`src/rtl/my_ip_input.sv`:
```
// my_ip_input: Avalon-MM input peripheral on the HPS lightweight bridge.
//
// Samples WIDTH asynchronous pins. Each pin goes through a two-flop
// synchronizer and a per-bit debouncer. Rising edges of the debounced level
// are latched into sticky EDGE flags, and a registered, maskable level
// interrupt is raised towards the HPS.
//
// Build option: define MY_IP_INPUT_DEBOUNCE_EN to build the counter-based
// debouncer. When it is not defined, the debounced level follows the
// synchronized level one cycle later and DEBOUNCE_CYCLES has no effect.
//
// Register map (word addresses):
//   0 DATA (RO)    debounced level
//   1 EDGE (R/W1C) sticky rising-edge flags
//   2 MASK (RW)    per-bit interrupt enable
//   3 RAW  (RO)    synchronized, undebounced level
//
// Ports:
//   clk_clk        system clock, rising edge
//   reset_reset_n  asynchronous active-low reset
//   avs_address    word address
//   avs_read       read strobe; avs_readdata is valid one cycle later
//   avs_write      write strobe
//   avs_writedata  write data; bits above WIDTH are ignored
//   avs_readdata   read data, zero-extended, held until the next read
//   irq            level interrupt, |(EDGE & MASK), registered
//   pin_in         asynchronous external inputs
module my_ip_input #(
  parameter int WIDTH           = 8,
  parameter int DEBOUNCE_CYCLES = 50000
) (
  input  logic             clk_clk,
  input  logic             reset_reset_n,
  input  logic [1:0]       avs_address,
  input  logic             avs_read,
  input  logic             avs_write,
  input  logic [31:0]      avs_writedata,
  output logic [31:0]      avs_readdata,
  output logic             irq,
  input  logic [WIDTH-1:0] pin_in
);

  localparam logic [1:0] ADDR_DATA = 2'd0;
  localparam logic [1:0] ADDR_EDGE = 2'd1;
  localparam logic [1:0] ADDR_MASK = 2'd2;
  localparam logic [1:0] ADDR_RAW  = 2'd3;

  // Legal range is WIDTH 1..32 and DEBOUNCE_CYCLES >= 1. A bad configuration
  // leaves the marker block g_bad_params in the elaborated hierarchy.
  if (WIDTH < 1 || WIDTH > 32 || DEBOUNCE_CYCLES < 1) begin : g_bad_params
  end

  if (WIDTH < 32) begin : g_wdata_hi
    logic unused_wdata_hi;
    assign unused_wdata_hi = ^avs_writedata[31:WIDTH];
  end

  logic [WIDTH-1:0] sync_p0;   // first synchronizer flop
  logic [WIDTH-1:0] sync_p1;   // second synchronizer flop (RAW)
  logic [WIDTH-1:0] deb_p2;    // debounced level (DATA)
  logic [WIDTH-1:0] deb_p3;    // debounced level one cycle later
  logic [WIDTH-1:0] edge_r;
  logic [WIDTH-1:0] mask_r;
  logic [WIDTH-1:0] wdata;
  logic [WIDTH-1:0] clr;
  logic [WIDTH-1:0] rise;
  logic [WIDTH-1:0] rd_mux;

  assign wdata = avs_writedata[WIDTH-1:0];
  assign clr   = (avs_write && avs_address == ADDR_EDGE) ? wdata : '0;
  assign rise  = deb_p2 & ~deb_p3;

  // ---- stage p0/p1: two-flop synchronizer ----
  always_ff @(posedge clk_clk or negedge reset_reset_n) begin
    if (!reset_reset_n) begin
      sync_p0 <= '0;
      sync_p1 <= '0;
    end else begin
      sync_p0 <= pin_in;
      sync_p1 <= sync_p0;
    end
  end

  // ---- stage p2: debouncer ----
`ifdef MY_IP_INPUT_DEBOUNCE_EN
  localparam int CNT_W = $clog2(DEBOUNCE_CYCLES + 1);
  localparam logic [CNT_W-1:0] CNT_LAST = CNT_W'(DEBOUNCE_CYCLES - 1);

  logic [CNT_W-1:0] cnt [WIDTH];

  // The counter only runs while the synchronized level disagrees with the
  // accepted level; any bounce back restarts it from zero.
  always_ff @(posedge clk_clk or negedge reset_reset_n) begin
    if (!reset_reset_n) begin
      deb_p2 <= '0;
      for (int i = 0; i < WIDTH; i++) begin
        cnt[i] <= '0;
      end
    end else begin
      for (int i = 0; i < WIDTH; i++) begin
        if (sync_p1[i] == deb_p2[i]) begin
          cnt[i] <= '0;
        end else if (cnt[i] == CNT_LAST) begin
          deb_p2[i] <= sync_p1[i];
          cnt[i]    <= '0;
        end else begin
          cnt[i] <= cnt[i] + CNT_W'(1);
        end
      end
    end
  end
`else
  always_ff @(posedge clk_clk or negedge reset_reset_n) begin
    if (!reset_reset_n) begin
      deb_p2 <= '0;
    end else begin
      deb_p2 <= sync_p1;
    end
  end
`endif

  always_comb begin
    rd_mux = '0;
    case (avs_address)
      ADDR_DATA: rd_mux = deb_p2;
      ADDR_EDGE: rd_mux = edge_r;
      ADDR_MASK: rd_mux = mask_r;
      ADDR_RAW:  rd_mux = sync_p1;
      default:   rd_mux = '0;
    endcase
  end

  // ---- stage p3: edge flags, mask, interrupt and read port ----
  always_ff @(posedge clk_clk or negedge reset_reset_n) begin
    if (!reset_reset_n) begin
      deb_p3       <= '0;
      edge_r       <= '0;
      mask_r       <= '0;
      irq          <= 1'b0;
      avs_readdata <= '0;
    end else begin
      deb_p3 <= deb_p2;
      // OR-ing the new rise after the clear lets a set win over a
      // same-cycle write-one-to-clear.
      edge_r <= (edge_r & ~clr) | rise;
      if (avs_write && avs_address == ADDR_MASK) begin
        mask_r <= wdata;
      end
      irq <= |(edge_r & mask_r);
      // rd_mux reflects state before this edge, so a same-cycle write is
      // not visible in the returned data.
      if (avs_read) begin
        avs_readdata <= 32'(rd_mux);
      end
    end
  end

endmodule

```
`config.mk`:
```
export PLATFORM = ihp-sg13g2
export DESIGN_NAME = my_ip_input
export DESIGN_NICKNAME = d
export VERILOG_FILES = /design/src/rtl/my_ip_input.sv
export SDC_FILE = /design/constraint.sdc
export NUM_CORES = 1
export LEC_CHECK = 0
export BUFFER_PORTS_ARGS = -buffer_cell sg13g2_buf_2
export CORE_ASPECT_RATIO = 0.8
export CORE_MARGIN = 20
export CORE_UTILIZATION = 50
export CTS_CLUSTER_DIAMETER = 200
export DETAILED_ROUTE_END_ITERATION = 16
export GPL_TIMING_DRIVEN = 0
export PLACE_DENSITY = 0.8
export SLEW_MARGIN = 20
export SYNTH_ARGS = -nofsm -noshare
export SYNTH_HDL_FRONTEND = slang
export SYNTH_SLANG_ARGS = --single-unit
```
`constraint.sdc`:
```
create_clock -name clk_clk -period 2.1 [get_ports clk_clk]
set_clock_uncertainty 0.1 [all_clocks]
set_input_delay 0.105 -clock clk_clk [delete_from_list [all_inputs] [get_ports clk_clk]]
set_output_delay 0.105 -clock clk_clk [all_outputs]
set_load 0.01 [all_outputs]
```
---- Yosys cells after proc, flatten, opt, wreduce, memory -nomap -nowiden ----
Cells that the tools add are included.
Widths: inputs -> output; s select.
word-level totals
  bits in registers ....................... 57
  output and inout bits ................... 33
  logic and storage cells ................. 23
  input port bits ......................... 46
cells by class
  reductions and logical operators ........ 4
  bitwise gates (word level) .............. 6
  equality and inequality tests ........... 3
  multiplexer cells ....................... 2
operator list
  kind                number
  $pmux 8 s4          1
  $and 8x8->8         3
  $not 8->8           2
  $mux 8              1
  $or 8x8->8          1
  $reduce_or 8->1     1
  $eq 2x2->1 const B  2
  $eq 2x1->1 const B  1
  $logic_and 1x1->1   2
  $logic_not 2->1     1

---- Depth between registers and ports, before layout ----
Gate-level depths: netlist of the first run.
  word-level depth ........................ 6
  mapped depth ............................ 6
  depth with buffers taken out ............ 3

---- Least setup slack after synthesis of the first run ----
Ideal clock, no wire load.
  path kind ............................... input port to flip-flop
  start ................................... input port avs_address[1]
  end ..................................... register avs_readdata[5]
  arrival ................................. 0.508 ns
  stages .................................. 5
  setup time .............................. 0.122 ns
  data required time ...................... 1.878 ns
  path slack .............................. 1.370 ns
  path buffers ............................ 2
  cells stage by stage .................... buf_16 > buf_16 > mux2_1 > a22oi_1 > o21ai_1
between the ends
  cells in the longest elaborated chain, start to end .. 2
  elaborated cells between the ends (all ways) .. 5
  those cells by class .................... eq/ne: 3; mux: 1; reduce/logical: 1
ends and longest elaborated chain
  element                                   line  source
  start: declaration                        34    input logic [1:0] avs_address,
  $eq 2x2->1, or another cell as far along  124   case (avs_address)
  $pmux 8 s4 (*)                            124
  end signal: assignment                    153   avs_readdata <= 32'(rd_mux);
  end: declaration                          38    output logic [31:0] avs_readdata,
Mark *: on every way between the ends. The rest lies on a longest branch, timed or not.
A chain may end at the register's enable or synchronous reset.

---- Worst setup path after layout of the first run ----
  start ................................... input port avs_address[1]
  end ..................................... register avs_readdata[4]
Same word-level chain as after synthesis.

==> results of run 1 <==
power groups by stage:
stage	clock, µW	combinational [µW]	sequential [µW]
after floorplan	0	104	1570
after global placement	0	166	1580
after detailed placement	0	176	1580
after CTS	905	197	1570
after global routing	948	222	1570
final	893	201	1570
flip-flops by register name (all words and copies together) (netlist names):
| name | flops |
|---|---|
| edge_r | 8 |
| mask_r | 8 |
| sync_p0 | 8 |
| deb_p2 | 8 |
| sync_p1 | 8 |
| irq | 1 |
| avs_readdata | 8 |
| deb_p3 | 8 |
kinds of logic after synthesis:
kind of cell,count (synthesis),synth area share [%]
other cells,1,0.1762
flops,57,67.80
compound gates,44,10.21
simple gates,13,2.820
buf+inv,55,11.68
mux,16,7.314
worst paths after layout:
kind | from | to | slack [ns] | cells past startpoint
setup / recovery | avs_address[1] | avs_readdata[4] | 0.61 | 8
max in group asynchronous | reset_reset_n | sync_p1[0] | 1.62 | 3
hold reg to reg | sync_p0[2] | sync_p1[2] | 0.09 | 0
hold / removal | avs_address[0] | avs_readdata[3] | 0.02 | 4
min in group asynchronous | reset_reset_n | mask_r[6] | 0.15 | 3
setup reg to reg | mask_r[4] | avs_readdata[4] | 1.38 | 3
worst max-delay path: cells and delay by family:
kind,cells,cell delay (ns)
compound gates,2,0.16
buf+inv,5,1.09
mux,1,0.22
layer usage:
layer   vias to the layer above  track usage [%]
Metal3                        4            9.597
Metal1                      826                -
Metal2                      656            15.28
Metal4                        0                0
Metal5                        -                0
final cells by class:
type                    count  area share, %
clock inverters             7         0.7102
repair buffers             60          12.11
inverters                  24          2.435
clock buffers              17          7.305
flip-flops and latches     57          52.05
tie cells                  24          3.247
plain buffers              31          6.527
multi-input cells          73          15.62
stage by stage:
stage	cell area (µm²)	util (%)	worst slack, ns	total power (µW)
floorplan	4286	-	1.370	1677
global placement	4540	59.29	0.9835	1741
detailed placement	4641	60.62	0.7372	1754
CTS	5349	69.86	0.9774	2669
global route	5365	70.07	0.5207	2742
finish	5365	70.07	0.6137	2660
repair_timing:
| action | in CTS | in global routing |
|---|---|---|
| hold buffers | 17 | 1 |
| hold endpoints to repair | 26 | 1 |
| setup endpoints to repair | 0 | 0 |
Yosys cell counts, drive strengths merged:
master / instances
a22oi: 12
and2: 1
buf: 31
dfrbpq: 57
inv: 24
mux2: 16
nand2: 8
nand3b: 2
nand4: 1
nor2b: 1
o21ai: 32
tielo: 1
==> metrics, run 1 <==
cell area power density=495.8 nW/µm²; Final min period=1.486 ns; Worst Setup End Kind=flop; # port buffers=28; P_leak=0.1842 µW; Hold/Removal Path Class=in2reg; Layout fillers=353; Reg area=2792 µm²; most frequent cells in the layout=dfrbpq_1, buf_1, o21ai_1; CTS root buf=buf_4; register area share after synthesis=67.80%; status=finished, violations left; drt first pass iters=3; largest net degree at the start of global routing=17; nets=334; GR Overflow Total=0; max cap viols=0; synthesized area=4119 µm²; TritonCTS Buffers=17; Req. time, crit path=2.20 ns; Total GRT Usage=6.030%; fin. max-slew vios=0; Die Wd=141.5 µm; critical path's slowest cell=dlygate4sd3_1; WL final=7084 µm; Reg clk slew, reported paths=0.03 ns; Hold Violations, Final=0; Antenna Cells=0; post-cts gate resize count=0; Die H=121.2 µm; clk sinks=57; cell internal pwr=2221 µW; Finished Layout Cells=293; routed wl Metal3=3168 µm; hold slack final=0.02119 ns; Yosys top cell area share=67.80%; synth top area cells=dfrbpq_1, o21ai_1, mux2_1; Total Neg Setup Slack=0 ns; Seq pwr share=58.9%; count of cell types in the netlist=17; Sw Ratio=16.49%; Worst-Skew Late Latency=0.32 ns; Die ar.=17140 µm²; area leader, netlist=dfrbpq_1; clock group share of total power=33.6%; Rel. slew slack=89.17%; Mean Syn Cell Area=22.14 µm²; drt wl/cell=24.18 µm; max-fanout violation count=1; NetSw=438.7 µW; Setup crit start kind=primary input; Max Used Layer=Metal4; Synth Warn #=1; initial drt markers=50; vias in the first global route=1602; vias=1486; cell row count=20; most common cell after layout, fill and taps aside=dfrbpq_1; CTS tree=built; crit-path max FO=8; actual slew at the worst max-slew pin=0.2716 ns; via/cell ratio=5.072; initial antenna violation count=0; CP Class=in2reg; failing checks=max-fanout violations; # Taps=0; first-pass GRT wire length=10880 µm; Peak VDD IR=6.604 mV; GP Congestion=0.5000; Starting Density=53.79%; IO Count=79; wl on Metal2=3889 µm; Synth Instances=186; Worst EP arrival=1.58 ns; RSZ-0062 raised after global routing=false; H-tree Lvls=4; period utilization=70.77%; #FFs+latches synth=57; Core ar.=7657 µm²; Layout area overhead=30.26%; area of the multi-input gates=838.3 µm²; post-CTS setup buffers=0; share of cells above drive strength 1=20.14%; Gate power share=7.5%; worst-case clock buffer depth=2; Metal4 routed wirelength=26 µm; fmax=672.8 MHz; CP peak stage delay=0.40 ns; Remaining DRCs=0; CP cell instances=dlygate4sd3_1 -> buf_16 -> buf_1 -> buf_16 -> buf_1 -> mux2_1 -> a22oi_1 -> o21ai_1; # placed instances=251; Antenna Nets Post-Route=0; Final Setup Violations=0; HPWL after DPL=5182 µm
Note: power is estimated with default switching activity, not from simulation.
==> run 2: changes to the inputs <==
--- a/config.mk
+++ b/config.mk
@@ -5,6 +5,7 @@
 export SDC_FILE = /design/constraint.sdc
 export NUM_CORES = 1
 export LEC_CHECK = 0
+export ABC_AREA = 1
 export BUFFER_PORTS_ARGS = -buffer_cell sg13g2_buf_2
 export CORE_ASPECT_RATIO = 0.8
 export CORE_MARGIN = 20
==> constraint.sdc (replaced) <==
create_clock -name clk_clk -period 1.5 [get_ports clk_clk]
set_clock_uncertainty 0.1 [all_clocks]
set_input_delay 0.075 -clock clk_clk [delete_from_list [all_inputs] [get_ports clk_clk]]
set_output_delay 0.075 -clock clk_clk [all_outputs]
set_load 0.01 [all_outputs]
==> metrics, run 2 <==
clock group share of total power=33.7% (was 33.6%); Reg area=2792 µm² (unchanged); CTS tree=built (unchanged); Synth Warn #=1 (unchanged); post-CTS setup buffers=0 (unchanged); fmax=788.0 MHz; Starting Density=54.15% (was 53.79%); GR Overflow Total=0 (unchanged); Primary FF master, synth=dfrbpq_1 (unchanged); Remaining DRCs=0 (unchanged); max cap viols=0 (unchanged); Layout area overhead=31.10% (was 30.26%); # port buffers=30 (was 28); GP Congestion=0.5030 (was 0.5000); # placed instances=293 (was 251); #FFs+latches synth=57 (unchanged); Mean Syn Cell Area=18.60 µm² (was 22.14 µm²); count leader, synth=dfrbpq_1 (unchanged); Worst Setup End Kind=flop (unchanged); synthesized area=4166 µm² (was 4119 µm²); Hold/Removal Path Class=in2reg (unchanged); hold depth=5 (was 4); register area share after synthesis=67.03% (was 67.80%); failing checks=max-fanout violations (unchanged); Core ar.=7693 µm² (was 7657 µm²); Synth Instances=224 (was 186); drt first pass iters=4 (was 3); Final Setup Violations=0 (unchanged); via/cell ratio=5.125 (was 5.072); initial drt markers=92 (was 50); Worst R2R Start=edge_r[2] (was mask_r[4]); Antenna Cells=0 (unchanged); Metal2 Use GR=16.23% (was 15.28%); status=finished, violations left (unchanged); Reg clk slew, reported paths=0.03 ns (about the same); crit-path max FO=8 (unchanged); Total GRT Usage=6.500% (was 6.030%); synth cell count leaders=dfrbpq_1, nand2_1, buf_1, nand3_1, o21ai_1 (was dfrbpq_1, o21ai_1, buf_1, inv_1, a22oi_1); Req. time, crit path=1.59 ns (was 2.20 ns); cell area power density=679.1 nW/µm² (was 495.8 nW/µm²); CP startpoint=avs_address[0] (was avs_address[1]); period utilization=84.60%; cell internal pwr=3086 µW (was 2221 µW); worst-case clock buffer depth=2 (unchanged); cell row count=20 (unchanged); NetSw=622.0 µW (was 438.7 µW); RSZ-0062 raised after global routing=false (unchanged); area of the multi-input gates=1027 µm² (was 838.3 µm²); most common cell after layout, fill and taps aside=dfrbpq_1 (unchanged); most frequent cells in the layout=dfrbpq_1, buf_1, nand2_1 (was dfrbpq_1, buf_1, o21ai_1); fin. max-slew vios=0 (unchanged); gr busiest metal=Metal2 (unchanged); actual slew at the worst max-slew pin=0.2294 ns (was 0.2716 ns); WL final=7678 µm (was 7084 µm); IO Count=79 (unchanged); vias in the first global route=1843 (was 1602); largest net degree at the start of global routing=17 (unchanged); Sw Ratio=16.77% (was 16.49%); share of cells above drive strength 1=16.67% (was 20.14%); grt Metal4 use=0% (unchanged); max-fanout violation count=1 (unchanged); min-delay src=avs_address[1] (was avs_address[0]); Metal3 Use GR=10.51% (was 9.597%); Yosys top cell area share=67.03% (was 67.80%); H-tree Lvls=4 (unchanged); nets=377 (was 334); Final min period=1.269 ns; synth top area cells=dfrbpq_1, nand2_1, nand3_1 (was dfrbpq_1, o21ai_1, mux2_1); Worst EP arrival=1.36 ns (was 1.58 ns); Gate power share=7.4% (was 7.5%); vias=1722 (was 1486); Antenna Nets Post-Route=0 (unchanged); Worst Reg-to-Reg Cells=4 (was 3); P_leak=0.1816 µW (was 0.1842 µW); Total Neg Setup Slack=0 ns (unchanged); Worst-Skew Late Latency=0.33 ns (was 0.32 ns); first-pass GRT wire length=11760 µm (was 10880 µm); TritonCTS Buffers=17 (unchanged); area leader, netlist=dfrbpq_1 (unchanged); initial antenna violation count=0 (unchanged); CP Class=in2reg (unchanged); # Taps=0 (unchanged); HPWL after DPL=5628 µm (was 5182 µm); Seq pwr share=58.9% (about the same); CTS root buf=buf_4 (unchanged); Die H=121.6 µm (was 121.2 µm); count of cell types in the netlist=18 (was 17); Finished Layout Cells=336 (was 293); Hold Violations, Final=0 (unchanged); drt wl/cell=22.85 µm (was 24.18 µm); Setup crit start kind=primary input (unchanged); Rel. slew slack=90.85% (was 89.17%); clk sinks=57 (unchanged); Layout fillers=347 (was 353); Peak VDD IR=9.171 mV (was 6.604 mV); Die Wd=142.1 µm (was 141.5 µm); Die ar.=17280 µm² (was 17140 µm²)
run 2: through the flow:
step           area, µm²  power (µW)  util (%)  hold slack, ns  setup WS, ns
6_report            5461        3709     70.99         0.06198        0.2310
3_3_place_gp        4605        2419     59.86         0.06613        0.4100
3_5_place_dp        4721        2439     61.37         0.06627        0.2466
2_1_floorplan       4333        2326         -        0.007230        0.7781
5_1_grt             5461        3834     70.99         0.04589        0.1574
4_1_cts             5461        3721     70.99         0.05493        0.2266
run 2: area by class of cell:
type	count	area share [%]
Timing Repair Buffer	65	12.79
Inverter	13	1.395
Clock buffer	17	7.176
Multi-Input combinational cell	123	18.80
Tie cell	24	3.189
Clock inverter	7	0.6977
Sequential cell	57	51.13
Buffer	30	4.817
run 2: repair_timing:
action                    4_1_cts  5_1_grt
hold endpoints to repair       26        0
hold buffers                   19        0
gates resized for setup         0        0
run 2: kinds of logic (layout without fill, tap and decap cells):
logic type	count (synthesis)	count (layout)	share of synthesized area (%)
AND/OR/NAND/NOR	100	100	19.64
flip-flops	57	57	67.03
buffers and inverters	43	132	8.145
AO/OA/AOI/OAI	23	23	5.009
other	1	24	0.1742
run 2: path summary, 6_finish.rpt:
path / endpoint / slack [ns]
setup / recovery: mask_r[5] / 0.23
hold / removal: mask_r[0] / 0.06
setup reg to reg: avs_readdata[2] / 0.79
hold reg to reg: sync_p1[4] / 0.09
max in group asynchronous: sync_p0[4] / 1.04
min in group asynchronous: mask_r[7] / 0.13
run 2: critical path, cell delays in order:
cell and delay [ns]:
dlygate4sd3_1 0.36, buf_2 0.10, inv_4 0.03, buf_1 0.17, nand3_1 0.11, buf_2 0.14, buf_2 0.10, buf_1 0.16
o21ai_1 0.12
run 2: per-layer routing:
layer	share of wire [%]	wire, µm
Metal2	54	4116
Metal3	44	3343
Metal4	2.7	206
Metal5	0.16	12
run 2: power by group through the flow:
stage | logic (µW) | registers, µW | clock network [µW]
final | 274 | 2180 | 1250
after detailed placement | 239 | 2200 | 0
after floorplan | 132 | 2190 | 0
after global routing | 303 | 2190 | 1340
after global placement | 224 | 2200 | 0
after CTS | 270 | 2190 | 1260
==> run 3: changes to the inputs <==
--- a/config.mk
+++ b/config.mk
@@ -5,15 +5,15 @@
 export SDC_FILE = /design/constraint.sdc
 export NUM_CORES = 1
 export LEC_CHECK = 0
-export ABC_AREA = 1
+export ABC_AREA = 0
 export BUFFER_PORTS_ARGS = -buffer_cell sg13g2_buf_2
 export CORE_ASPECT_RATIO = 0.8
 export CORE_MARGIN = 20
-export CORE_UTILIZATION = 50
+export CORE_UTILIZATION = 46
 export CTS_CLUSTER_DIAMETER = 200
 export DETAILED_ROUTE_END_ITERATION = 16
 export GPL_TIMING_DRIVEN = 0
-export PLACE_DENSITY = 0.8
+export PLACE_DENSITY = 0.78
 export SLEW_MARGIN = 20
 export SYNTH_ARGS = -nofsm -noshare
 export SYNTH_HDL_FRONTEND = slang
==> constraint.sdc (replaced) <==
create_clock -name clk_clk -period 1.15 [get_ports clk_clk]
set_clock_uncertainty 0.1 [all_clocks]
set_input_delay 0.0575 -clock clk_clk [delete_from_list [all_inputs] [get_ports clk_clk]]
set_output_delay 0.0575 -clock clk_clk [all_outputs]
set_load 0.01 [all_outputs]
==> metrics, run 3 (same netlist as run 1, synthesis figures left out) <==
Final Core Density=64.22% (was 70.99%); Metal4 routed wirelength=52 µm (was 206 µm); fmax=963.0 MHz; fin. max-slew vios=0 (unchanged); Total GRT Usage=5.787% (was 6.500%); Hold Violations, Final=0 (unchanged); share of cells above drive strength 1=20.41% (was 16.67%); Worst Reg-to-Reg Cells=3 (was 4); worst-case clock buffer depth=2 (unchanged); hold slack final=0.01389 ns (was 0.06198 ns); max-fanout violation count=1 (unchanged); Worst-Skew Late Latency=0.32 ns (was 0.33 ns); most common cell after layout, fill and taps aside=dfrbpq_1 (unchanged); # port buffers=28 (was 30); Die ar.=18170 µm² (was 17280 µm²); failing checks=max-fanout violations (unchanged); Req. time, crit path=1.23 ns (was 1.59 ns); TritonCTS Buffers=17 (unchanged); drt wl/cell=24.60 µm (was 22.85 µm); GP Congestion=0.5308 (was 0.5030); CTS tree=built (unchanged); # Taps=0 (unchanged); Hold EP=mask_r[4] (was mask_r[0]); IO Count=79 (unchanged); Worst Setup End Kind=flop (unchanged); Die H=124.6 µm (was 121.6 µm); Final Setup Violations=0 (unchanged); Pwr Total=4862 µW (was 3709 µW); Final min period=1.038 ns; Antenna Cells=0 (unchanged); Critical R2R Capture=avs_readdata[4] (was avs_readdata[2]); status=finished, violations left (unchanged); Worst R2R Start=mask_r[4] (was edge_r[2]); max cap viols=0 (unchanged); crit-path max FO=8 (unchanged); cell area power density=903.2 nW/µm² (was 679.1 nW/µm²); CP Class=in2reg (unchanged); Worst EP arrival=1.12 ns (was 1.36 ns); Peak VDD IR=12.86 mV (was 9.171 mV); Antenna Nets Post-Route=0 (unchanged); most frequent cells in the layout=dfrbpq_1, buf_1, o21ai_1 (was dfrbpq_1, buf_1, nand2_1); RSZ-0062 raised after global routing=false (unchanged); WL final=7233 µm (was 7678 µm); H-tree Lvls=4 (unchanged); Setup crit start kind=primary input (unchanged); Layout fillers=407 (was 347); period utilization=90.30%; Remaining DRCs=0 (unchanged); GR Overflow Total=0 (unchanged); clk sinks=57 (unchanged); Rel. slew slack=89.14% (was 90.85%); Layout area overhead=30.70% (was 31.10%); Core ar.=8383 µm² (was 7693 µm²); via/cell ratio=5.075 (was 5.125); vias=1492 (was 1722); first-pass GRT wire length=11310 µm (was 11760 µm); min-delay src=avs_write (was avs_address[1]); Reg clk slew, reported paths=0.03 ns (about the same); Hold/Removal Path Class=in2reg (unchanged); reg-to-reg slack, setup=0.40 ns (was 0.79 ns); post-CTS setup buffers=0 (unchanged); hold depth=5 (unchanged); nets=335 (was 377); cell row count=21 (was 20); largest net degree at the start of global routing=17 (unchanged); CTS root buf=buf_4 (unchanged); initial drt markers=58 (was 92); Starting Density=49.13% (was 54.15%); routed wl Metal3=3317 µm (was 3343 µm); initial antenna violation count=0 (unchanged); P_leak=0.2294 µW (was 0.1816 µW); HPWL after DPL=5383 µm (was 5628 µm); wl on Metal2=3864 µm (was 4116 µm); actual slew at the worst max-slew pin=0.2722 ns (was 0.2294 ns); Die Wd=145.8 µm (was 142.1 µm); vias in the first global route=1677 (was 1843); Total Neg Setup Slack=0 ns (unchanged); drt first pass iters=4 (unchanged)
[run 3: cell count changes in the layout (fill, tap and decap cells not counted), sizes merged, moves of 6 or more]
cell,previous run,this run
mux2,0,16
nand3,25,0
nor2,19,0
nand2b,10,0
nor2b,7,1
nand2,37,8
a22oi,0,12
inv,20,31
o21ai,18,32
[run 3: metal layers]
metal	vias up	global-route usage (%)	part of all wire, %
Metal5	-	0	0
Metal4	0	0.1017	0.72
Metal3	11	9.816	46
Metal2	652	13.70	53
Metal1	829	-	-
[run 3: through the flow]
stage | std cells | instance area (µm²) | setup slack, ns
floorplan | 209 | 4286 | 0.4677
global placement | 237 | 4540 | 0.07196
detailed placement | 251 | 4641 | -0.2072
CTS | 294 | 5382 | 0.03641
global route | 294 | 5383 | 0.07508
finish | 294 | 5383 | 0.1115
[run 3: final cells by class]
| type | instances | area, µm² | area share (%) |
|---|---|---|---|
| sequential | 57 | 2792 | 51.87 |
| multi-input combinational | 73 | 838.3 | 15.57 |
| timing repair buffer | 61 | 667.7 | 12.40 |
| clock buffer | 17 | 391.9 | 7.280 |
| buffer | 31 | 350.2 | 6.505 |
| tie | 24 | 174.2 | 3.236 |
| inverter | 24 | 130.6 | 2.427 |
| clock inverter | 7 | 38.10 | 0.7078 |
[run 3: critical path: stages]
cell	delay [ns]
dlygate4sd3_1	0.37
buf_8	0.09
buf_2	0.13
nor2b_2	0.25
a22oi_1	0.14
o21ai_1	0.08
[run 3: worst max path at each step]
stage / from / end / cells past startpoint
finish: avs_read / avs_readdata[4] / 6
floorplan: avs_address[1] / avs_readdata[5] / 5
global route: avs_address[1] / avs_readdata[4] / 7
global placement: reset_reset_n / edge_r[0] / 1
CTS: avs_read / avs_readdata[4] / 6
detailed placement: avs_address[1] / avs_readdata[6] / 7
[run 3: power breakdown]
part | internal [µW] | switching [µW]
Sequential | 2800 | 59.3
Clock | 1060 | 569
Combinational | 196 | 175
Total | 4060 | 804
[run 3: timing repair]
action	in CTS	in global routing
hold buffers	19	0
resized for setup	0	1
endpoints found under the setup margin	0	2
hold endpoints to repair	30	0
